==> config.mk <==
export PLATFORM = ihp-sg13g2
export DESIGN_NAME = uart_io_responder_flat
export DESIGN_NICKNAME = d
export VERILOG_FILES = /design/src/rtl/uart_io_responder_if.sv /design/src/rtl/uart_io_responder.sv /design/src/flat_wrapper.sv
export SDC_FILE = /design/constraint.sdc
export NUM_CORES = 1
export LEC_CHECK = 0
export BUFFER_PORTS_ARGS = -buffer_cell sg13g2_buf_2
export CAP_MARGIN = 15
export CORE_MARGIN = 18
export CORE_UTILIZATION = 30
export DETAILED_ROUTE_END_ITERATION = 10
export SYNTH_ARGS = -nofsm -noshare
export SYNTH_HDL_FRONTEND = slang
export SYNTH_SLANG_ARGS = --single-unit
==> constraint.sdc <==
create_clock -name clk -period 1.9 [get_ports clk]
set_input_delay 0.285 -clock clk [delete_from_list [all_inputs] [get_ports clk]]
set_output_delay 0.285 -clock clk [all_outputs]
set_load 0.02 [all_outputs]
==> src/rtl/uart_io_responder_if.sv <==
// Request channel between the io core (master) and the UART responder (slave):
// order/accepted/done handshake plus write and read data words.
interface uart_io_responder_if;
   logic        order;
   logic [1:0]  size;
   logic        write_flag;
   logic [31:0] o_data;
   logic        accepted;
   logic        done;
   logic [31:0] i_data;

   modport master (
      output order,
      output size,
      output write_flag,
      output o_data,
      input  accepted,
      input  done,
      input  i_data
   );

   modport slave (
      input  order,
      input  size,
      input  write_flag,
      input  o_data,
      output accepted,
      output done,
      output i_data
   );
endinterface

==> src/rtl/uart_io_responder.sv <==
// UART request responder: serialises 1-4 byte writes to the tx stream, assembles reads from rx.
// Optional macro UART_IO_RX_FIFO_EN selects a DEPTH-entry receive FIFO instead of one byte.
module uart_io_responder #(
   parameter int unsigned DEPTH = 16
) (
   input  logic               clk,
   input  logic               rstn,
   uart_io_responder_if.slave bus,
   output logic [7:0]         tx_data,
   output logic               tx_valid,
   input  logic               tx_ready,
   input  logic [7:0]         rx_data,
   input  logic               rx_valid,
   output logic               rx_overflow
);

   typedef enum logic [1:0] {StIdle, StTx, StRx, StFin} state_e;

   state_e      state_q, state_d;
   logic [1:0]  size_q, size_d;
   logic [1:0]  cnt_q, cnt_d;
   logic [31:0] wdata_q, wdata_d;
   logic [31:0] idata_q, idata_d;
   logic        done_q, done_d;
   logic        txv_q, txv_d;
   logic [7:0]  txd_q, txd_d;
   logic        ovf_q, ovf_d;

   logic        fifo_empty;
   logic        fifo_full;
   logic        fifo_pop;
   logic        fifo_push;
   logic [7:0]  fifo_rdata;

   // Popping uses the registered empty flag, so a byte pushed this cycle is never bypassed.
   assign fifo_pop  = (state_q == StRx) && !fifo_empty;
   assign fifo_push = rx_valid && (!fifo_full || fifo_pop);

`ifdef UART_IO_RX_FIFO_EN
   localparam int unsigned AW = $clog2(DEPTH);

   logic [AW:0] wptr_q, wptr_d;
   logic [AW:0] rptr_q, rptr_d;
   logic [7:0]  mem_q [DEPTH];

   assign fifo_empty = (wptr_q == rptr_q);
   assign fifo_full  = (wptr_q[AW] != rptr_q[AW]) && (wptr_q[AW-1:0] == rptr_q[AW-1:0]);
   assign fifo_rdata = mem_q[rptr_q[AW-1:0]];

   always_comb begin
      wptr_d = wptr_q + {{AW{1'b0}}, fifo_push};
      rptr_d = rptr_q + {{AW{1'b0}}, fifo_pop};
   end

   always_ff @(posedge clk or negedge rstn) begin
      if (!rstn) begin
         wptr_q <= '0;
         rptr_q <= '0;
      end else begin
         wptr_q <= wptr_d;
         rptr_q <= rptr_d;
      end
   end

   // Storage needs no reset: the pointers alone define which entries are live.
   always_ff @(posedge clk) begin
      if (fifo_push) begin
         mem_q[wptr_q[AW-1:0]] <= rx_data;
      end
   end
`else
   logic [7:0] buf_q, buf_d;
   logic       full_q, full_d;
   logic       unused_depth;

   assign unused_depth = ^DEPTH;
   assign fifo_empty   = !full_q;
   assign fifo_full    = full_q;
   assign fifo_rdata   = buf_q;

   always_comb begin
      buf_d  = buf_q;
      full_d = full_q;
      if (fifo_pop) begin
         full_d = 1'b0;
      end
      if (fifo_push) begin
         buf_d  = rx_data;
         full_d = 1'b1;
      end
   end

   always_ff @(posedge clk or negedge rstn) begin
      if (!rstn) begin
         buf_q  <= 8'h00;
         full_q <= 1'b0;
      end else begin
         buf_q  <= buf_d;
         full_q <= full_d;
      end
   end
`endif

   always_comb begin
      state_d = state_q;
      size_d  = size_q;
      cnt_d   = cnt_q;
      wdata_d = wdata_q;
      idata_d = idata_q;
      ovf_d   = ovf_q | (rx_valid & fifo_full & ~fifo_pop);

      unique case (state_q)
         StIdle: begin
            if (bus.order) begin
               size_d  = bus.size;
               wdata_d = bus.o_data;
               cnt_d   = 2'd0;
               if (bus.write_flag) begin
                  state_d = StTx;
               end else begin
                  state_d = StRx;
                  // Lanes above the requested size read back as zero.
                  for (int i = 1; i < 4; i++) begin
                     if (i > int'(bus.size)) begin
                        idata_d[8*i +: 8] = 8'h00;
                     end
                  end
               end
            end
         end
         StTx: begin
            if (tx_ready) begin
               cnt_d = cnt_q + 2'd1;
               if (cnt_q == size_q) begin
                  state_d = StFin;
               end
            end
         end
         StRx: begin
            if (fifo_pop) begin
               idata_d[{cnt_q, 3'b000} +: 8] = fifo_rdata;
               cnt_d = cnt_q + 2'd1;
               if (cnt_q == size_q) begin
                  state_d = StFin;
               end
            end
         end
         StFin: begin
            state_d = StIdle;
         end
         default: begin
            state_d = StIdle;
         end
      endcase

      // Outputs are registered from the next state so they line up with the state they describe.
      done_d = (state_d == StFin);
      txv_d  = (state_d == StTx);
      txd_d  = txv_d ? wdata_d[{cnt_d, 3'b000} +: 8] : 8'h00;
   end

   always_ff @(posedge clk or negedge rstn) begin
      if (!rstn) begin
         state_q <= StIdle;
         size_q  <= 2'd0;
         cnt_q   <= 2'd0;
         wdata_q <= 32'h0;
         idata_q <= 32'h0;
         done_q  <= 1'b0;
         txv_q   <= 1'b0;
         txd_q   <= 8'h00;
         ovf_q   <= 1'b0;
      end else begin
         state_q <= state_d;
         size_q  <= size_d;
         cnt_q   <= cnt_d;
         wdata_q <= wdata_d;
         idata_q <= idata_d;
         done_q  <= done_d;
         txv_q   <= txv_d;
         txd_q   <= txd_d;
         ovf_q   <= ovf_d;
      end
   end

   assign bus.accepted = (state_q == StIdle) && bus.order;
   assign bus.done     = done_q;
   assign bus.i_data   = idata_q;
   assign tx_valid     = txv_q;
   assign tx_data      = txd_q;
   assign rx_overflow  = ovf_q;

endmodule

==> src/flat_wrapper.sv <==
// flat-port wrapper written by rule: the top's interface ports become plain ports
module uart_io_responder_flat 
#(
   parameter int unsigned DEPTH = 16
)
  (clk, rstn, tx_data, tx_valid, tx_ready, rx_data, rx_valid, rx_overflow, bus_order, bus_size, bus_write_flag, bus_o_data, bus_accepted, bus_done, bus_i_data);
  uart_io_responder_if bus_i ();
  input  logic clk;
  input  logic rstn;
  output logic [7:0] tx_data;
  output logic tx_valid;
  input  logic tx_ready;
  input  logic [7:0] rx_data;
  input  logic rx_valid;
  output logic rx_overflow;
  input wire logic [$bits(bus_i.order)-1:0] bus_order;
  input wire logic [$bits(bus_i.size)-1:0] bus_size;
  input wire logic [$bits(bus_i.write_flag)-1:0] bus_write_flag;
  input wire logic [$bits(bus_i.o_data)-1:0] bus_o_data;
  output wire logic [$bits(bus_i.accepted)-1:0] bus_accepted;
  output wire logic [$bits(bus_i.done)-1:0] bus_done;
  output wire logic [$bits(bus_i.i_data)-1:0] bus_i_data;
  assign bus_i.order = bus_order;
  assign bus_i.size = bus_size;
  assign bus_i.write_flag = bus_write_flag;
  assign bus_i.o_data = bus_o_data;
  assign bus_accepted = bus_i.accepted;
  assign bus_done = bus_i.done;
  assign bus_i_data = bus_i.i_data;
  uart_io_responder #(.DEPTH(DEPTH)) u_core (.clk(clk), .rstn(rstn), .bus(bus_i), .tx_data(tx_data), .tx_valid(tx_valid), .tx_ready(tx_ready), .rx_data(rx_data), .rx_valid(rx_valid), .rx_overflow(rx_overflow));
endmodule
==> ihp-sg13g2_excerpts/config.mk <==
# From ihp-sg13g2/config.mk (excerpt)
# The design's config.mk overrides what is set with ?=.
export DONT_USE_CELLS += \
sg13g2_lgcp_1 \
sg13g2_sighold \
sg13g2_slgcp_1 \
sg13g2_dfrbp_2
export MIN_ROUTING_LAYER    ?= Metal2
export MAX_ROUTING_LAYER    ?= Metal5
==> ihp-sg13g2_excerpts/tech.lef <==
# From ihp-sg13g2/lef/sg13g2_tech.lef (excerpt)
LAYER Metal1
  TYPE ROUTING ;
  DIRECTION HORIZONTAL ;
  PITCH 0.42 ;
  WIDTH 0.16 ;
END Metal1
LAYER Metal2
  TYPE ROUTING ;
  DIRECTION VERTICAL ;
  PITCH 0.48 ;
  WIDTH 0.20 ;
END Metal2
LAYER Metal3
  TYPE ROUTING ;
  DIRECTION HORIZONTAL ;
  PITCH 0.42 ;
  WIDTH 0.20 ;
END Metal3
LAYER Metal4
  TYPE ROUTING ;
  DIRECTION VERTICAL ;
  PITCH 0.48 ;
  WIDTH 0.20 ;
END Metal4
LAYER Metal5
  TYPE ROUTING ;
  DIRECTION HORIZONTAL ;
  PITCH 0.42 ;
  WIDTH 0.20 ;
END Metal5
# From ihp-sg13g2/lef/sg13g2_stdcell.lef (excerpt)
SITE CoreSite
  CLASS CORE ;
  SIZE 0.48 BY 3.78 ;
END CoreSite
==> ihp-sg13g2_excerpts/setRC.tcl <==
# From ihp-sg13g2/setRC.tcl (excerpt)
# Resistance in kohm and capacitance in pF, per um of wire. Final timing uses extracted values instead.
set_layer_rc -layer Metal2 -resistance 2.53519E-03 -capacitance 1.69121E-04
set_layer_rc -layer Metal3 -resistance 1.54329E-03 -capacitance 1.82832E-04
set_layer_rc -layer Metal4 -resistance 6.31424E-04 -capacitance 1.66454E-04
set_layer_rc -layer Metal5 -resistance 6.84051E-04 -capacitance 8.57431E-05
set_wire_rc -signal -resistance 2.07259E-03 -capacitance 1.73072E-04
set_wire_rc -clock -resistance 2.48603E-03 -capacitance 1.44812E-04
==> ihp-sg13g2_excerpts/cells.lib <==
/* Parts of the Liberty data used for synthesis and timing (excerpt, values as in the source). It
   holds, for a selection of cell families, the type with the most total area after synthesis (run
   1). Some cells of the worst setup path after synthesis (run 1) are included. Some of that path's
   arcs have their delay table, with only the index points near the path's slews and loads. Of an
   arc's conditions, only those that set its delay on the path are kept. Further tables are
   examples, with their first few index points only. Other cells, attributes and tables are omitted.
   */
/* ihp-sg13g2/lib/sg13g2_stdcell_typ_1p20V_25C.lib */
library (sg13g2_stdcell_typ_1p20V_25C) {
  delay_model : table_lookup;
  capacitive_load_unit (1,pf);
  leakage_power_unit : "1pW";
  time_unit : "1ns";
  voltage_unit : "1V";
  input_threshold_pct_fall : 50;
  input_threshold_pct_rise : 50;
  nom_temperature : 25;
  nom_voltage : 1.2;
  output_threshold_pct_fall : 50;
  output_threshold_pct_rise : 50;
  slew_lower_threshold_pct_fall : 20;
  slew_lower_threshold_pct_rise : 20;
  slew_upper_threshold_pct_fall : 80;
  slew_upper_threshold_pct_rise : 80;
  operating_conditions (sg13g2_stdcell_typ_1p20V_25C) {
    process : 1;
    temperature : 25;
    voltage : 1.2;
  }
  lu_table_template (TIMING_DELAY_7x7ds1) {
    variable_1 : input_net_transition;
    variable_2 : total_output_net_capacitance;
  }
  power_lut_template (passive_POWER_7x1ds1) {
    variable_1 : input_transition_time;
  }
  cell (sg13g2_a221oi_1) {
    area : 14.5152;
    pin (Y) {
      direction : "output";
      function : "!((A1*A2)+(B1*B2)+C1)";
      timing () {
        related_pin : "A2";
        timing_sense : negative_unate;
        timing_type : combinational;
        when : "(A1 * B1 * !B2 * !C1)";
        cell_rise (TIMING_DELAY_7x7ds1) {
          index_1 ("0.0186, 0.0966");
          index_2 ("0.001, 0.0234, 0.039");
          values ( \
            "0.118621, 0.318279, 0.455509", \
            "0.148888, 0.349803, 0.48724" \
          );
        }
      }
    }
    pin (A1) {
      direction : "input";
      capacitance : 0.00296655;
    }
    pin (A2) {
      direction : "input";
      capacitance : 0.00300247;
    }
    pin (B1) {
      direction : "input";
      capacitance : 0.00292453;
    }
    pin (B2) {
      direction : "input";
      capacitance : 0.00302059;
    }
    pin (C1) {
      direction : "input";
      capacitance : 0.0028559;
    }
  }
  cell (sg13g2_a22oi_1) {
    area : 10.8486;
    cell_leakage_power : 138.865;
    pin (Y) {
      direction : "output";
      function : "!((A1*A2)+(B1*B2))";
    }
    pin (A1) {
      direction : "input";
      capacitance : 0.00310361;
    }
    pin (A2) {
      direction : "input";
      capacitance : 0.00309569;
    }
    pin (B1) {
      direction : "input";
      capacitance : 0.00303787;
    }
    pin (B2) {
      direction : "input";
      capacitance : 0.00301539;
    }
  }
  cell (sg13g2_buf_4) {
    area : 14.5152;
    pin (X) {
      direction : "output";
      function : "A";
      timing () {
        related_pin : "A";
        timing_sense : positive_unate;
        timing_type : combinational;
        cell_rise (TIMING_DELAY_7x7ds1) {
          index_1 ("0.0966, 0.174");
          index_2 ("0.001, 0.0936");
          values ( \
            "0.112562, 0.189354", \
            "0.142069, 0.221334" \
          );
        }
      }
    }
    pin (A) {
      direction : "input";
      capacitance : 0.00370215;
    }
  }
  cell (sg13g2_dfrbpq_1) {
    area : 48.9888;
    cell_leakage_power : 510.516;
    pin (Q) {
      direction : "output";
      function : "IQ";
    }
    pin (CLK) {
      direction : "input";
      capacitance : 0.00276968;
      internal_power () {
        rise_power (passive_POWER_7x1ds1) {
          index_1 ("0.0186, 0.0966");
          values ( \
            "0.0110468, 0.0106605" \
          );
        }
      }
    }
    pin (D) {
      direction : "input";
      capacitance : 0.00141962;
    }
    pin (RESET_B) {
      direction : "input";
      capacitance : 0.00508666;
    }
    ff (IQ,IQN) {
      clear : "RESET_B'";
      clocked_on : "CLK";
      next_state : "D";
    }
  }
  cell (sg13g2_inv_1) {
    area : 5.4432;
    cell_leakage_power : 63.0032;
    pin (Y) {
      direction : "output";
      function : "!(A)";
    }
    pin (A) {
      direction : "input";
      capacitance : 0.00286745;
    }
  }
  cell (sg13g2_mux2_1) {
    area : 18.144;
    cell_leakage_power : 246.339;
    pin (X) {
      direction : "output";
      function : "(!S*A0)+(S*A1)";
      timing () {
        related_pin : "S";
        timing_sense : negative_unate;
        timing_type : combinational;
        when : "(A0 * !A1)";
        cell_fall (TIMING_DELAY_7x7ds1) {
          index_1 ("0.0186, 0.0966");
          index_2 ("0.001, 0.0234");
          values ( \
            "0.138607, 0.204684", \
            "0.171992, 0.237997" \
          );
        }
      }
    }
    pin (A0) {
      direction : "input";
      capacitance : 0.00278055;
    }
    pin (A1) {
      direction : "input";
      capacitance : 0.00288461;
    }
    pin (S) {
      direction : "input";
      capacitance : 0.00505031;
    }
  }
  cell (sg13g2_nand3_1) {
    area : 9.072;
    pin (Y) {
      direction : "output";
      function : "!(A*B*C)";
      timing () {
        related_pin : "C";
        timing_sense : negative_unate;
        timing_type : combinational;
        cell_rise (TIMING_DELAY_7x7ds1) {
          index_1 ("0.0186, 0.0966");
          index_2 ("0.001, 0.0234");
          values ( \
            "0.0313866, 0.0958941", \
            "0.0617536, 0.139592" \
          );
        }
      }
    }
    pin (A) {
      direction : "input";
      capacitance : 0.00287977;
    }
    pin (B) {
      direction : "input";
      capacitance : 0.00300949;
    }
    pin (C) {
      direction : "input";
      capacitance : 0.00297917;
    }
  }
  cell (sg13g2_nor2b_2) {
    area : 12.7008;
    pin (Y) {
      direction : "output";
      function : "!(A+!B_N)";
      timing () {
        related_pin : "B_N";
        timing_sense : positive_unate;
        timing_type : combinational;
        cell_rise (TIMING_DELAY_7x7ds1) {
          index_1 ("0.0186, 0.0966");
          index_2 ("0.001, 0.0468, 0.078");
          values ( \
            "0.0785573, 0.213982, 0.30378", \
            "0.116584, 0.252127, 0.34221" \
          );
        }
      }
    }
    pin (A) {
      direction : "input";
      capacitance : 0.00567165;
    }
    pin (B_N) {
      direction : "input";
      capacitance : 0.00268047;
    }
  }
  cell (sg13g2_o21ai_1) {
    area : 9.072;
    cell_leakage_power : 126.64;
    pin (Y) {
      direction : "output";
      function : "!((A1+A2)*B1)";
      timing () {
        related_pin : "A2";
        timing_sense : negative_unate;
        timing_type : combinational;
        cell_fall (TIMING_DELAY_7x7ds1) {
          index_1 ("0.0186, 0.0966");
          index_2 ("0.001, 0.0234");
          values ( \
            "0.0393224, 0.133673", \
            "0.0625656, 0.168741" \
          );
        }
      }
      timing () {
        related_pin : "B1";
        timing_sense : negative_unate;
        timing_type : combinational;
        when : "(!A1 * A2)";
        cell_fall (TIMING_DELAY_7x7ds1) {
          index_1 ("0.0186, 0.0966");
          index_2 ("0.001, 0.0234");
          values ( \
            "0.0305325, 0.125421", \
            "0.0513187, 0.164905" \
          );
        }
      }
    }
    pin (A1) {
      direction : "input";
      capacitance : 0.00337155;
    }
    pin (A2) {
      direction : "input";
      capacitance : 0.0033406;
    }
    pin (B1) {
      direction : "input";
      capacitance : 0.00320963;
    }
  }
}
Word-level counts from Yosys, hierarchy flattened
Index checks and enable logic that the tools add are counted.
{"block": "totals", "in_bits": 48, "reg_bits": 90, "output_inout_bits": 44, "word_cells": 74}
{"block": "classes", "shift": 3, "n_reduce_logical": 13, "n_lt_le_gt_ge": 3, "mux": 23, "bitwise": 4, "eq_ne": 12, "n_addsub": 2}
{"op": "32-bit two-way mux", "n": 3}
{"op": "24-bit two-way mux", "n": 2}
{"op": "24-bit case mux with 2 select lines", "n": 1}
{"op": "32-bit bitwise mux", "n": 1}
{"op": "8-bit two-way mux", "n": 4}
{"op": "8-bit by 7-bit variable shift with 32-bit output, first input constant", "n": 1}
{"op": "32-bit by 6-bit indexed part select with 8-bit output", "n": 1}
{"op": "8-bit by 7-bit indexed part select with 32-bit output", "n": 1}
{"op": "2-bit two-way mux", "n": 8}
{"op": "5-bit AND reduction", "n": 3}
{"op": "2-bit by 1-bit != test with 1-bit output, second input constant", "n": 4}
{"op": "2-bit case mux with 4 select lines", "n": 1}
{"op": "5-bit negation with 7-bit output", "n": 1}
{"op": "2-bit == test, second input constant", "n": 3}
{"op": "2-bit case mux with 3 select lines", "n": 1}
{"op": "2-bit by 1-bit == test with 1-bit output, second input constant", "n": 2}
{"op": "2-bit greater-than comparator, first input constant", "n": 2}
{"op": "2-bit != test, second input constant", "n": 2}
{"op": "2-bit AND reduction", "n": 2}
{"op": "2-bit nonzero test", "n": 2}
{"op": "1-bit logical AND", "n": 3}
{"op": "2-bit by 1-bit adder with 2-bit output, second input constant", "n": 1}
{"op": "1-bit bitwise AND", "n": 2}
{"op": "2-bit == test", "n": 1}
{"op": "7 further kinds", "n": 8}

Depth between registers and ports, before layout
Gate-level depths: netlist (run 1).
{"block": "depth", "word_depth": 6, "depth_mapped": 9, "mapped_depth_nobuf": 7}

Worst setup path before layout (run 1)
No wires, ideal clock.
{"block": "synth_timing", "path_type": "in2reg", "start": "input port tx_ready", "end": "register u_core.txd_q[6], in the netlist u_core.tx_data[6]", "path_slack_ps": 693, "required_ps": 1775, "path_stages": 8, "setup_ps": 125, "n_path_buf": 2, "arrival_ps": 1082, "path_cell_list": "nor2b_2 > o21ai_1 > a221oi_1 > buf_4 > buf_8 > mux2_1 > nand3_1 > o21ai_1"}
{"block": "synth_via", "elab_chain_len": 4, "elab_cells_between_ends": 7, "cone_classes": "1 x eq/ne; 1 x shift; 5 x mux"}
{"element": "start, declared", "line": "flat_wrapper.sv:12", "rtl": "input logic tx_ready;"}
{"element": "2-bit two-way mux", "line": "uart_io_responder.sv:132", "rtl": "if (tx_ready) begin"}
{"element": "2-bit case mux with 3 select lines or 2-bit case mux with 4 select lines (tied branches)", "line": "uart_io_responder.sv:112", "rtl": "unique case (state_q)"}
{"element": "32-bit by 6-bit indexed part select with 8-bit output or 2-bit by 1-bit == test with 1-bit output (tied branches)", "line": "uart_io_responder.sv:159, uart_io_responder.sv:158"}
{"element": "8-bit two-way mux *", "line": "uart_io_responder.sv:159", "rtl": "txd_d = txv_d ? wdata_d[{cnt_d, 3'b000} +: 8] : 8'h00;"}
{"element": "via u_core.txd_d[6]", "line": "uart_io_responder.sv:26", "rtl": "logic [7:0] txd_q, txd_d;"}
{"element": "end signal, assigned", "line": "uart_io_responder.sv:181", "rtl": "txd_q <= txd_d;"}
{"element": "end, declared", "line": "uart_io_responder.sv:26"}
The timed path passes the listed nets; every way through them passes the cells marked *.
A chain may end at the register's enable or synchronous reset.

Worst setup path after layout (run 1)
{"block": "layout_timing", "start": "register u_core.state_q[1]", "end": "register u_core.txd_q[4], in the netlist u_core.tx_data[4]"}
{"block": "layout_via", "elab_chain_len": 6, "elab_cells_between_ends": 16, "cone_classes": "4 x eq/ne; 1 x shift; 9 x mux; 2 x reduce/logical"}
{"element": "start, declared", "line": "uart_io_responder.sv:19", "rtl": "state_e state_q, state_d;"}
{"element": "start signal, assigned", "line": "uart_io_responder.sv:164", "rtl": "state_q <= StIdle;"}
{"element": "start signal, assigned", "line": "uart_io_responder.sv:174", "rtl": "state_q <= state_d;"}
{"element": "2-bit == test", "line": "uart_io_responder.sv:36, uart_io_responder.sv:112"}
{"element": "1-bit logical AND", "line": "uart_io_responder.sv:36", "rtl": "assign fifo_pop = (state_q == StRx) && !fifo_empty;"}
{"element": "2-bit two-way mux", "line": "uart_io_responder.sv:140", "rtl": "if (fifo_pop) begin"}
{"element": "2-bit case mux with 3 select lines or 2-bit case mux with 4 select lines (tied branches)", "line": "uart_io_responder.sv:112"}
{"element": "32-bit by 6-bit indexed part select with 8-bit output or 2-bit by 1-bit == test with 1-bit output (tied branches)", "line": "uart_io_responder.sv:159, uart_io_responder.sv:158"}
{"element": "8-bit two-way mux *", "line": "uart_io_responder.sv:159"}
{"element": "via u_core.txd_d[4]", "line": "uart_io_responder.sv:26"}
Marks and branches as above.

Use of the excerpt's cells after synthesis (run 1)
{"cell": "dfrbpq_1", "n": 90, "area_um2": 4409.0}
{"cell": "mux2_1", "n": 42, "area_um2": 762.0}
{"cell": "o21ai_1", "n": 30, "area_um2": 272.2}
{"cell": "a22oi_1", "n": 16, "area_um2": 173.6}
{"cell": "inv_1", "n": 31, "area_um2": 168.7}
{"cell": "a221oi_1", "n": 9, "area_um2": 130.6}
{"cell": "nand3_1", "n": 12, "area_um2": 108.9}
{"cell": "buf_4", "n": 5, "area_um2": 72.6}
{"cell": "nor2b_2", "n": 1, "area_um2": 12.7}
{"cell": "other types (21)", "n": 92, "area_um2": 1025.1}
{"cell": "all cells", "n": 328, "area_um2": 7135.4}

Worst setup path after synthesis (run 1), arc by arc
No wires, ideal clock.
{"block": "synth_launch", "path_type": "in2reg", "input_arrival_ns": 0.2850}
{"cell": "nor2b_2", "arc": "B_N to Y", "edge_in_out": "rise to rise", "input_slew_ns": 0.0000, "output_load_pF": 0.0117, "arc_delay_ns": 0.1012}
{"cell": "o21ai_1", "arc": "A2 to Y", "edge_in_out": "rise to fall", "input_slew_ns": 0.0713, "output_load_pF": 0.0030, "arc_delay_ns": 0.0640}
{"cell": "a221oi_1", "arc": "A2 to Y", "edge_in_out": "fall to rise", "input_slew_ns": 0.0412, "output_load_pF": 0.0039, "arc_delay_ns": 0.1529}
{"cell": "buf_4", "arc": "A to X", "edge_in_out": "rise to rise", "input_slew_ns": 0.1185, "output_load_pF": 0.0451, "arc_delay_ns": 0.1578}
{"cell": "buf_8", "arc": "A to X", "edge_in_out": "rise to rise", "input_slew_ns": 0.0639, "output_load_pF": 0.0309, "arc_delay_ns": 0.0896}
{"cell": "mux2_1", "arc": "S to X", "edge_in_out": "rise to fall", "input_slew_ns": 0.0308, "output_load_pF": 0.0029, "arc_delay_ns": 0.1493}
{"cell": "nand3_1", "arc": "C to Y", "edge_in_out": "fall to rise", "input_slew_ns": 0.0352, "output_load_pF": 0.0033, "arc_delay_ns": 0.0448}
{"cell": "o21ai_1", "arc": "B1 to Y", "edge_in_out": "rise to fall", "input_slew_ns": 0.0364, "output_load_pF": 0.0014, "arc_delay_ns": 0.0372}
{"block": "synth_path_end", "arrival_ns": 1.0818, "required_ns": 1.7752, "path_slack_ns": 0.6935}

==> results of run 1 <==
## registers in the layout (all words and copies together), names as in the netlist, 2 cells and up
name and count:
u_core.bus.i_data 32, u_core.wdata_q 32, u_core.buf_q 8, u_core.tx_data 8
u_core.cnt_q 2, u_core.size_q 2, u_core.state_q 2
## cell type report
| class | instances | area (um2) |
|---|---|---|
| Clock buffer | 17 | 749.3 |
| Clock inverter | 6 | 32.66 |
| Fill cell | 1445 | 14550 |
| Inverter | 33 | 183.3 |
| Multi-Input combinational cell | 185 | 2223 |
| Sequential cell | 90 | 4409 |
| Timing Repair Buffer | 123 | 1078 |
## how the worst max path moves through the flow
| stage | startpoint | to | slack (ps) |
|---|---|---|---|
| finish | u_core.state_q[1]$_DFF_PN0_ | u_core.tx_data[4]$_DFF_PN0_ | 330 |
| global route | u_core.state_q[1]$_DFF_PN0_ | u_core.tx_data[4]$_DFF_PN0_ | 210 |
| CTS | u_core.state_q[1]$_DFF_PN0_ | u_core.tx_data[5]$_DFF_PN0_ | 340 |
| detailed placement | tx_ready | u_core.tx_data[4]$_DFF_PN0_ | 260 |
| global placement | tx_ready | u_core.tx_data[7]$_DFF_PN0_ | 330 |
| floorplan | tx_ready | u_core.tx_data[6]$_DFF_PN0_ | 690 |
## kinds of logic after synthesis
| kind of cell | count (synthesis) | share of synthesized area |
|---|---|---|
| AO/OA/AOI/OAI | 63 | 0.09095 |
| XOR/XNOR | 2 | 0.004068 |
| buffers and inverters | 53 | 0.07069 |
| flip-flops | 90 | 0.6179 |
| multiplexers | 51 | 0.1320 |
| AND/OR/NAND/NOR | 69 | 0.08442 |
## cells in the mapped netlist, drive strengths merged
cell type	number	area [um2]
a22oi	16	173.6
and3	1	12.70
nand3b	1	12.70
nor4	2	21.77
o21ai	30	272.2
buf	20	321.1
nor2b	2	21.77
or2	1	9.072
nand2b	5	45.36
inv	33	183.3
a21oi	8	72.58
and2	12	108.9
nor3	1	16.33
nor2	8	61.69
nand2	23	170.6
nand3	12	108.9
a221oi	9	130.6
dfrbpq	90	4409
mux2	51	941.7
or3	1	12.70
xor2	2	29.03
## worst max-delay path, cell delays in order, from the launching register on
cell,delay [ps]
dfrbpq_1,250
buf_1,150
nand2b_1,60
o21ai_1,60
a221oi_1,350
buf_1,260
mux2_1,210
nand3_1,50
o21ai_1,50
## metal layers
layer / vias up / wire [um] / global-route usage
Metal5: - / 0 / 0
Metal4: 0 / 100 / 0
Metal3: 34 / 6753 / 0.09362
Metal2: 1235 / 7279 / 0.1266
Metal1: 1454 / - / -
## where the power goes
part | internal (mW) | total, mW | switching [mW]
logic | 0.952 | 1.95 | 1.00
registers | 3.68 | 4.01 | 0.325
clock network | 1.27 | 1.83 | 0.565
## per-stage QoR
| step | area (um2) | util |
|---|---|---|
| 6_report | 8675 | 0.3735 |
| 5_1_grt | 8675 | 0.3735 |
| 4_1_cts | 8675 | 0.3735 |
| 3_5_place_dp | 7893 | 0.3398 |
| 3_3_place_gp | 7893 | 0.3398 |
| 2_1_floorplan | 7136 | - |
==> flow_summary_export.csv, run 1 <==
group,metric,value,unit
status,status,"finished with violations",
status,violations,"fanout limit",
global_route,grt_first_pass_wirelength,21590,um
finish,antenna_cells,0,
pwr,power_leakage,967.9,nW
detailed_routing,viasPerCell,5.998,
placed_design,dpl.cell_count,431,
clock_network,clkSlewWorstSetupHoldPaths,30,ps
sta,rsz0062_at_grt,"false",
clock_network,cts-root-buf,"buf_8",
setup_path,reg2reg_depth,8,
sta,layout_min_cycle_time,1567,ps
yosys,ys_ff_latch,90,
worst_hold_path,min-delay-start,"rx_data[3]",
global_route,grt_pass1_vias,3011,
setup_path,r2r_setup_slack,330,ps
clock_network,cts_made_buffers,17,
worst_hold_path,min_to,"u_core.buf_q[3]$_DFFE_PN0P_",
setup_path,criticalPathCategory,"flip-flop to flip-flop",
floorplan,ios,92,
floorplan,die_area,36190,um2
finish,nets,498,
floorplan,start_util,0.3073,
floorplan,core-area,23220,um2
setup_path,r2r_start,"u_core.state_q[1]$_DFF_PN0_",
placed_design,dp_hpwl,11390,um
setup_path,r2r_end,"u_core.tx_data[4]$_DFF_PN0_",
pwr,irDropWorstVdd,5.120,mV
sta,fin_tns_setup,0,ps
sta,setup_violations,0,
global_route,grt_usage,0.05421,
job,max-cap-violations,0,
sta,drv_fanout,1,
global_route,grt-ovfl-total,0,
detailed_routing,drtAntennaViolNets,0,
clock_network,cts_setup_buffers,0,
clock_network,clock_latency,300,ps
detailed_routing,wl_per_cell,31.13,um
global_route,antenna_found_initial,0,
yosys,synth_warnings,1,
detailed_routing,dr.pass1.iters,4,
sta,hold_viol,0,
finish,area_delta_synth_final,21.56,%
clock_network,cts_tree,"built",
setup_path,cp_max_fo,8,
clock_network,post_cts_resized,0,
setup_path,arrival,1740,ps
worst_hold_path,min_path_cells,3,
clock_network,ctsHoldBuffers,0,
clock_network,max-clock-path-buffers,2,
setup_path,start_kind,"flip-flop",
pwr,p_per_area,898.4,nW/um2
finish,stdcell_count,454,
sta,hold_slack,155.4,ps
global_route,grt_max_degree,17,
sta,maxSlewViolCount,0,
setup_path,critPathRequiredTime,2070,ps
finish,layout_common_cells,"buf_2 (93), dfrbpq_1 (90), mux2_1 (42)",
yosys,ys_seq_area_frac,0.6179,
sta,fin_skew,3.670,ps
floorplan,rows,40,
floorplan,fp.dieH,190.2,um
yosys,yosys.cell_types.count,30,
sta,slew_headroom,0.8337,
detailed_routing,wirelength,14130,um
finish,mostFrequentLayoutCell,"buf_2",
sta,final.setup.worst_slack,333.4,ps
finish,drive_gt1_frac,0.2775,
yosys,netlist_area,7136,um2
detailed_routing,drt_iter0_drc,100,
placed_design,place_congestion,0.5208,
setup_path,setup.worst_path.end_class,"flip-flop",
clock_network,clock_sinks,90,
sta,max_slew.worst_pin.slew,417.0,ps
placed_design,port_buffers,91,
yosys,syn_area_per_cell,21.76,um2
floorplan,fp.dieW,190.2,um
detailed_routing,num_vias,2723,
detailed_routing,drc,0,
placed_design,dp_slack,262.5,ps
floorplan,taps,0,
sta,finalCritPeriodShare,0.8245,
pwr,p_total,7.793,mW
yosys,syn-instance-count,328,
yosys,synth_fp_nets,376,
worst_hold_path,hp-class,"input port to flip-flop",
sta,fmax,0.6383,GHz
clock_network,cts.htree.levels,4,
No activity file was read; power rests on OpenSTA's default activity.
==> run 2: changes to the inputs <==
==> constraint.sdc (replaced) <==
create_clock -name clk -period 1.3 [get_ports clk]
set_input_delay 0.195 -clock clk [delete_from_list [all_inputs] [get_ports clk]]
set_output_delay 0.195 -clock clk [all_outputs]
set_load 0.02 [all_outputs]
==> run 2 against run 1 <==
The flow still finishes with violations (fanout limit). Hold slack got worse by 92 ps. Register-to-register slack worse by 280 ps. Wire length is 0.95% lower. Clock power is 47% higher. First-iteration DRC count rose by 36%. Sequential share of layout area down 0.89 points. Count of clock-buffer cells in the layout did not move. Critical path depth increased by 1.
==> flow_summary_export.csv, run 2 (synthesized netlist as in run 1, its figures left out) <==
group,metric,value,unit
detailed_routing,wl_per_cell,30.04,um
placed_design,dp_hpwl,11190,um
status,violations,"fanout limit",
setup_path,setup.worst_path.end_class,"flip-flop",
setup_path,worstPathBufferInverterCount,3,
sta,hold_slack,63.90,ps
floorplan,core-area,23220,um2
sta,drv_fanout,1,
finish,layout_common_cells,"buf_2 (100), dfrbpq_1 (87), mux2_1 (42)",
setup_path,slowest_delay,230,ps
floorplan,die_area,36190,um2
setup_path,r2r_setup_slack,50,ps
global_route,busiest_layer,"Metal2",
sta,max_slew.worst_pin.slew,421.3,ps
setup_path,crit_chain,"buf_2 -> nand2_2 -> nor2_1 -> nor4_1 -> o21ai_1 -> buf_2 -> buf_8 -> nand3_1 -> o21ai_1",
sta,layout_min_cycle_time,1247,ps
clock_network,cts_tree,"built",
pwr,irDropWorstVdd,9.249,mV
sta,setup_violations,0,
detailed_routing,dr.pass1.iters,4,
floorplan,start_util,0.3073,
setup_path,cp_max_fo,8,
detailed_routing,drc,0,
clock_network,clkSlewWorstSetupHoldPaths,30,ps
sta,maxSlewViolCount,0,
clock_network,clock_latency,300,ps
setup_path,cp-startpoint,"u_core.state_q[1]$_DFF_PN0_",
detailed_routing,num_vias,2764,
setup_path,critPathTopFamily,"simple AND/OR/NAND/NOR gates",
status,status,"finished with violations",
setup_path,path_depth,9,
detailed_routing,wirelength,14000,um
sta,fmax,0.8018,GHz
finish,multiInputGateArea,2235,um2
placed_design,postPlaceCellArea,7998,um2
floorplan,rows,40,
detailed_routing,wl_metal2,7069,um
sta,finalCritPeriodShare,0.9593,
floorplan,ios,92,
finish,fin_area,8840,um2
detailed_routing,wl_metal4,110,um
job,max-cap-violations,0,
clock_network,ctsHoldBuffers,0,
sta,slew_headroom,0.8320,
clock_network,cts.htree.levels,4,
setup_path,reg2reg_depth,9,
floorplan,taps,0,
setup_path,start_kind,"flip-flop",
detailed_routing,drtAntennaViolNets,0,
clock_network,max-clock-path-buffers,2,
global_route,grt-ovfl-total,0,
detailed_routing,viasPerCell,5.931,
setup_path,r2r_end,"u_core.tx_data[7]$_DFF_PN0_",
pwr,p_per_area,1309,nW/um2
sta,hold_viol,0,
global_route,grt_max_degree,17,
finish,drive_gt1_frac,0.3090,
finish,regArea,4414,um2
detailed_routing,drt_iter0_drc,136,
setup_path,criticalPathCategory,"flip-flop to flip-flop",
finish,antenna_cells,0,
setup_path,cp_slowest_cell,"dfrbpq_2",
sta,rsz0062_at_grt,"true",
global_route,antenna_found_initial,0,
setup_path,r2r_start,"u_core.state_q[1]$_DFF_PN0_",
worst_hold_path,hp-class,"input port to flip-flop",
floorplan,fp.dieH,190.2,um
sta,fin_skew,6.844,ps
clock_network,cts_made_buffers,17,
global_route,grt_util_metal4,0,
finish,area_delta_synth_final,23.87,%
global_route,grt_usage,0.05321,
global_route,grt_pass1_vias,2972,
finish,fill_cells,1413,
finish,mostFrequentLayoutCell,"buf_2",
placed_design,port_buffers,91,
floorplan,fp.dieW,190.2,um
pwr,power_leakage,965.1,nW
setup_path,critPathCapture,"u_core.tx_data[7]$_DFF_PN0_",
placed_design,place_congestion,0.5132,
clock_network,clock_sinks,90,
global_route,grt_first_pass_wirelength,21140,um
finish,nets,510,
detailed_routing,metal3_wirelength,6819,um
setup_path,arrival,1420,ps
setup_path,critPathRequiredTime,1470,ps
global_route,use_metal3,0.09200,
clock_network,cts-root-buf,"buf_8",
global_route,grtUsagemetal2,0.1241,
==> run 2: stage by stage <==
stage | TNS (ps) | cells | worst slack (ps) | power [mW] | utilization
2_1_floorplan | 0 | 328 | 143.7 | 7.981 | -
3_3_place_gp | 0 | 442 | 15.14 | 8.781 | 0.3444
3_5_place_dp | -186.4 | 442 | -40.71 | 8.851 | 0.3444
4_1_cts | 0 | 465 | 19.85 | 11.60 | 0.3791
5_1_grt | -11.39 | 466 | -11.39 | 12.11 | 0.3806
6_report | 0 | 466 | 52.85 | 11.57 | 0.3806
==> run 2: worst min path at each step <==
stage / from / endpoint / slack [ps] / depth (start not counted)
final: rx_data[7] / u_core.buf_q[7]$_DFFE_PN0P_ / 60 / 3
after CTS: rx_data[7] / u_core.buf_q[7]$_DFFE_PN0P_ / 40 / 3
after floorplan: rstn / u_core.buf_q[0]$_DFFE_PN0P_ / 290 / 0
after global routing: rx_data[7] / u_core.buf_q[7]$_DFFE_PN0P_ / 50 / 3
after global placement: u_core.bus.i_data[13]$_DFFE_PN0P_ / u_core.bus.i_data[13]$_DFFE_PN0P_ / 270 / 2
after detailed placement: u_core.bus.i_data[8]$_DFFE_PN0P_ / u_core.bus.i_data[8]$_DFFE_PN0P_ / 280 / 2
==> run 2: area by class of cell <==
| type | instances | share of cell area |
|---|---|---|
| clock buffer | 17 | 0.08477 |
| clock inverter | 6 | 0.003695 |
| inverter | 33 | 0.02073 |
| multi-input combinational | 185 | 0.2529 |
| sequential | 90 | 0.4994 |
| timing repair buffer | 135 | 0.1385 |
==> run 2: what timing repair did <==
action | CTS | global route
setup buffers | 0 | 1
pin swaps | 0 | 1
gates cloned | 0 | 0
gates resized for setup | 6 | 9
setup endpoints to repair | 8 | 9
==> run 2: per-layer routing <==
layer / part of all wire / vias up
Metal5: 0 / -
Metal4: 0.0079 / 0
Metal3: 0.49 / 38
Metal2: 0.51 / 1257
Metal1: - / 1469
==> run 2: worst min-delay path: stages <==
cell and delay, ps:
buf_2 60, nand2_1 30, o21ai_1 40
==> run 2: power breakdown <==
part / switching [mW] / internal (mW) / total [mW]
clock network: 0.839 / 1.85 / 2.69
registers: 0.453 / 5.39 / 5.84
logic: 1.50 / 1.53 / 3.04
total: 2.80 / 8.78 / 11.6
==> run 3: changes to the inputs <==
--- a/config.mk
+++ b/config.mk
@@ -7,6 +7,7 @@
 export LEC_CHECK = 0
 export BUFFER_PORTS_ARGS = -buffer_cell sg13g2_buf_2
 export CAP_MARGIN = 15
+export CORE_ASPECT_RATIO = 1.25
 export CORE_MARGIN = 18
 export CORE_UTILIZATION = 30
 export DETAILED_ROUTE_END_ITERATION = 10
==> run 3 against run 2 <==
The flow still finishes with violations (fanout limit). Non-clock buffer count up 15. Via count up 3.0%. Die area up 0.19%. Critical path depth down 3. Hold slack better by 3.1 ps. Wire length up 7.5%. Clock power about the same. Count of clock-buffer cells in the layout unchanged. Combinational power up 14%.
==> flow_summary_export.csv, run 3 (synthesized netlist as in run 1, its figures left out) <==
group,metric,value,unit
status,status,"finished with violations",
status,violations,"fanout limit",
global_route,use_metal3,0.08916,
clock_network,cts_tree,"built",
setup_path,start_kind,"flip-flop",
floorplan,taps,0,
clock_network,clock_sinks,90,
sta,fmax,0.8193,GHz
finish,nets,525,
global_route,grt-ovfl-total,0,
floorplan,die_area,36260,um2
finish,fill_cells,1423,
setup_path,crit_chain,"buf_8 -> nor2_2 -> and2_2 -> buf_8 -> buf_16 -> buf_8",
sta,setup_violations,0,
setup_path,slowest_delay,210,ps
detailed_routing,drtAntennaViolNets,0,
global_route,grtUsagemetal2,0.1392,
finish,mostFrequentLayoutCell,"buf_2",
floorplan,rows,45,
job,max-cap-violations,0,
detailed_routing,metal3_wirelength,6799,um
floorplan,start_util,0.3056,
setup_path,worstPathBufferInverterCount,4,
detailed_routing,drt_iter0_drc,82,
detailed_routing,viasPerCell,5.921,
sta,fin_skew,5.482,ps
placed_design,place_congestion,0.5231,
setup_path,arrival,1030,ps
detailed_routing,dr.pass1.iters,4,
detailed_routing,wl_metal2,8079,um
finish,antenna_cells,0,
finish,layout_common_cells,"buf_2 (104), dfrbpq_1 (86), mux2_1 (42)",
pwr,intPower,9.086,mW
pwr,pwr-share-seq,0.485,
finish,stdcell_count,481,
finish,area_delta_synth_final,28.81,%
clock_network,ctsHoldBuffers,0,
global_route,grt_pass1_vias,3113,
global_route,grt_first_pass_wirelength,21970,um
pwr,power_frac_clock,0.226,
detailed_routing,wl_per_cell,31.27,um
setup_path,setup.worst_path.end_class,"output port",
global_route,grt_usage,0.05546,
detailed_routing,num_vias,2848,
clock_network,max-clock-path-buffers,2,
global_route,grt_util_metal4,0,
floorplan,ios,92,
pwr,p_switching,2.911,mW
pwr,p_total,12.00,mW
setup_path,cp_max_fo,7,
clock_network,clock_latency,290,ps
global_route,antenna_found_initial,0,
clock_network,cts_made_buffers,17,
finish,drive_gt1_frac,0.3410,
pwr,comb_power_share,0.289,
clock_network,clkSlewWorstSetupHoldPaths,30,ps
placed_design,dpl.cell_count,444,
setup_path,cp_slowest_cell,"dfrbpq_2",
floorplan,core-area,23350,um2
sta,finalCritPeriodShare,0.9389,
clock_network,cts-root-buf,"buf_8",
finish,regArea,4416,um2
floorplan,fp.dieW,173.9,um
setup_path,cpMostUsedCell,"buf_8",
setup_path,critPathTopFamily,"buffers and inverters",
clock_network,cts.htree.levels,4,
placed_design,dp_hpwl,11460,um
placed_design,port_buffers,91,
global_route,grt_max_degree,17,
detailed_routing,wirelength,15040,um
floorplan,fp.dieH,208.4,um
sta,slew_headroom,0.9058,
sta,hold_viol,0,
global_route,busiest_layer,"Metal2",
pwr,irDropWorstVdd,12.94,mV
pwr,swShare,0.2427,
setup_path,critPathRequiredTime,1110,ps
placed_design,dp_slack,-37.41,ps
setup_path,criticalPathCategory,"flip-flop to output port",
finish,multiInputGateArea,2250,um2
sta,layout_min_cycle_time,1221,ps
sta,max_slew.worst_pin.slew,236.1,ps
pwr,p_per_area,1305,nW/um2
detailed_routing,wl_metal4,164,um
sta,drv_fanout,1,
sta,maxSlewViolCount,0,
detailed_routing,drc,0,
sta,hold_slack,66.97,ps
sta,fin_tns_setup,0,ps
pwr,power_leakage,956.0,nW
worst_hold_path,hp-class,"input port to flip-flop",
sta,final.setup.worst_slack,79.39,ps
sta,rsz0062_at_grt,"true",
==> run 3: cell count changes in the layout (fill, tap and decap cells not counted), sizes merged <==
cell | before | now
buf | 152 | 167
==> run 3: final timing paths <==
check / startpoint / endpoint / slack [ps] / cells past startpoint
worst min-delay path: rx_data[6] / u_core.buf_q[6]$_DFFE_PN0P_ / 70 / 3
max in group asynchronous: rstn / u_core.bus.i_data[27]$_DFFE_PN0P_ / 770 / 3
worst min register to register: u_core.bus.i_data[11]$_DFFE_PN0P_ / u_core.bus.i_data[11]$_DFFE_PN0P_ / 280 / 2
min in group asynchronous: rstn / u_core.bus.i_data[17]$_DFFE_PN0P_ / 160 / 1
worst max-delay path: u_core.state_q[1]$_DFF_PN0_ / bus_accepted / 80 / 6
worst max register to register: u_core.state_q[1]$_DFF_PN0_ / u_core.tx_data[3]$_DFF_PN0_ / 80 / 8
==> run 3: stage by stage <==
step                cell area, um2  utilization
detailed placement            8103       0.3470
finish                        9192       0.3936
global route                  9192       0.3936
floorplan                     7136            -
CTS                           8949       0.3832
global placement              8103       0.3470
==> run 3: routing by layer <==
metal,share of wire,up-vias
Metal5,0,-
Metal4,0.011,0
Metal3,0.45,35
Metal2,0.54,1304
Metal1,-,1509
==> run 3: power by group through the flow <==
stage	clock [mW]	combinational (mW)	sequential (mW)
6_report	2.71	3.47	5.82
4_1_cts	2.76	3.24	5.81
5_1_grt	2.85	3.76	5.92
2_1_floorplan	0	2.05	5.93
3_5_place_dp	0	3.15	5.84
3_3_place_gp	0	3.08	5.82
==> run 3: cell type report <==
| type | count | share of cell area |
|---|---|---|
| multi-input cells | 185 | 0.2448 |
| clock inverters | 6 | 0.003553 |
| repair buffers | 150 | 0.1694 |
| flip-flops and latches | 90 | 0.4805 |
| clock buffers | 17 | 0.08152 |
| inverters | 33 | 0.02033 |
==> run 3: worst reg2reg max path, stage delays in order, from the launching register on <==
cell      delay, ps
dfrbpq_2        210
buf_8            90
nand2_2          60
nor2_2           60
nor4_2          100
o21ai_1         120
buf_1            90
or3_2           230
o21ai_1         130
==> run 3: what timing repair did <==
item,4_1_cts,5_1_grt
setup buffers,1,14
endpoints found under the setup margin,1,9
pin swaps,0,6
resized for setup,10,23
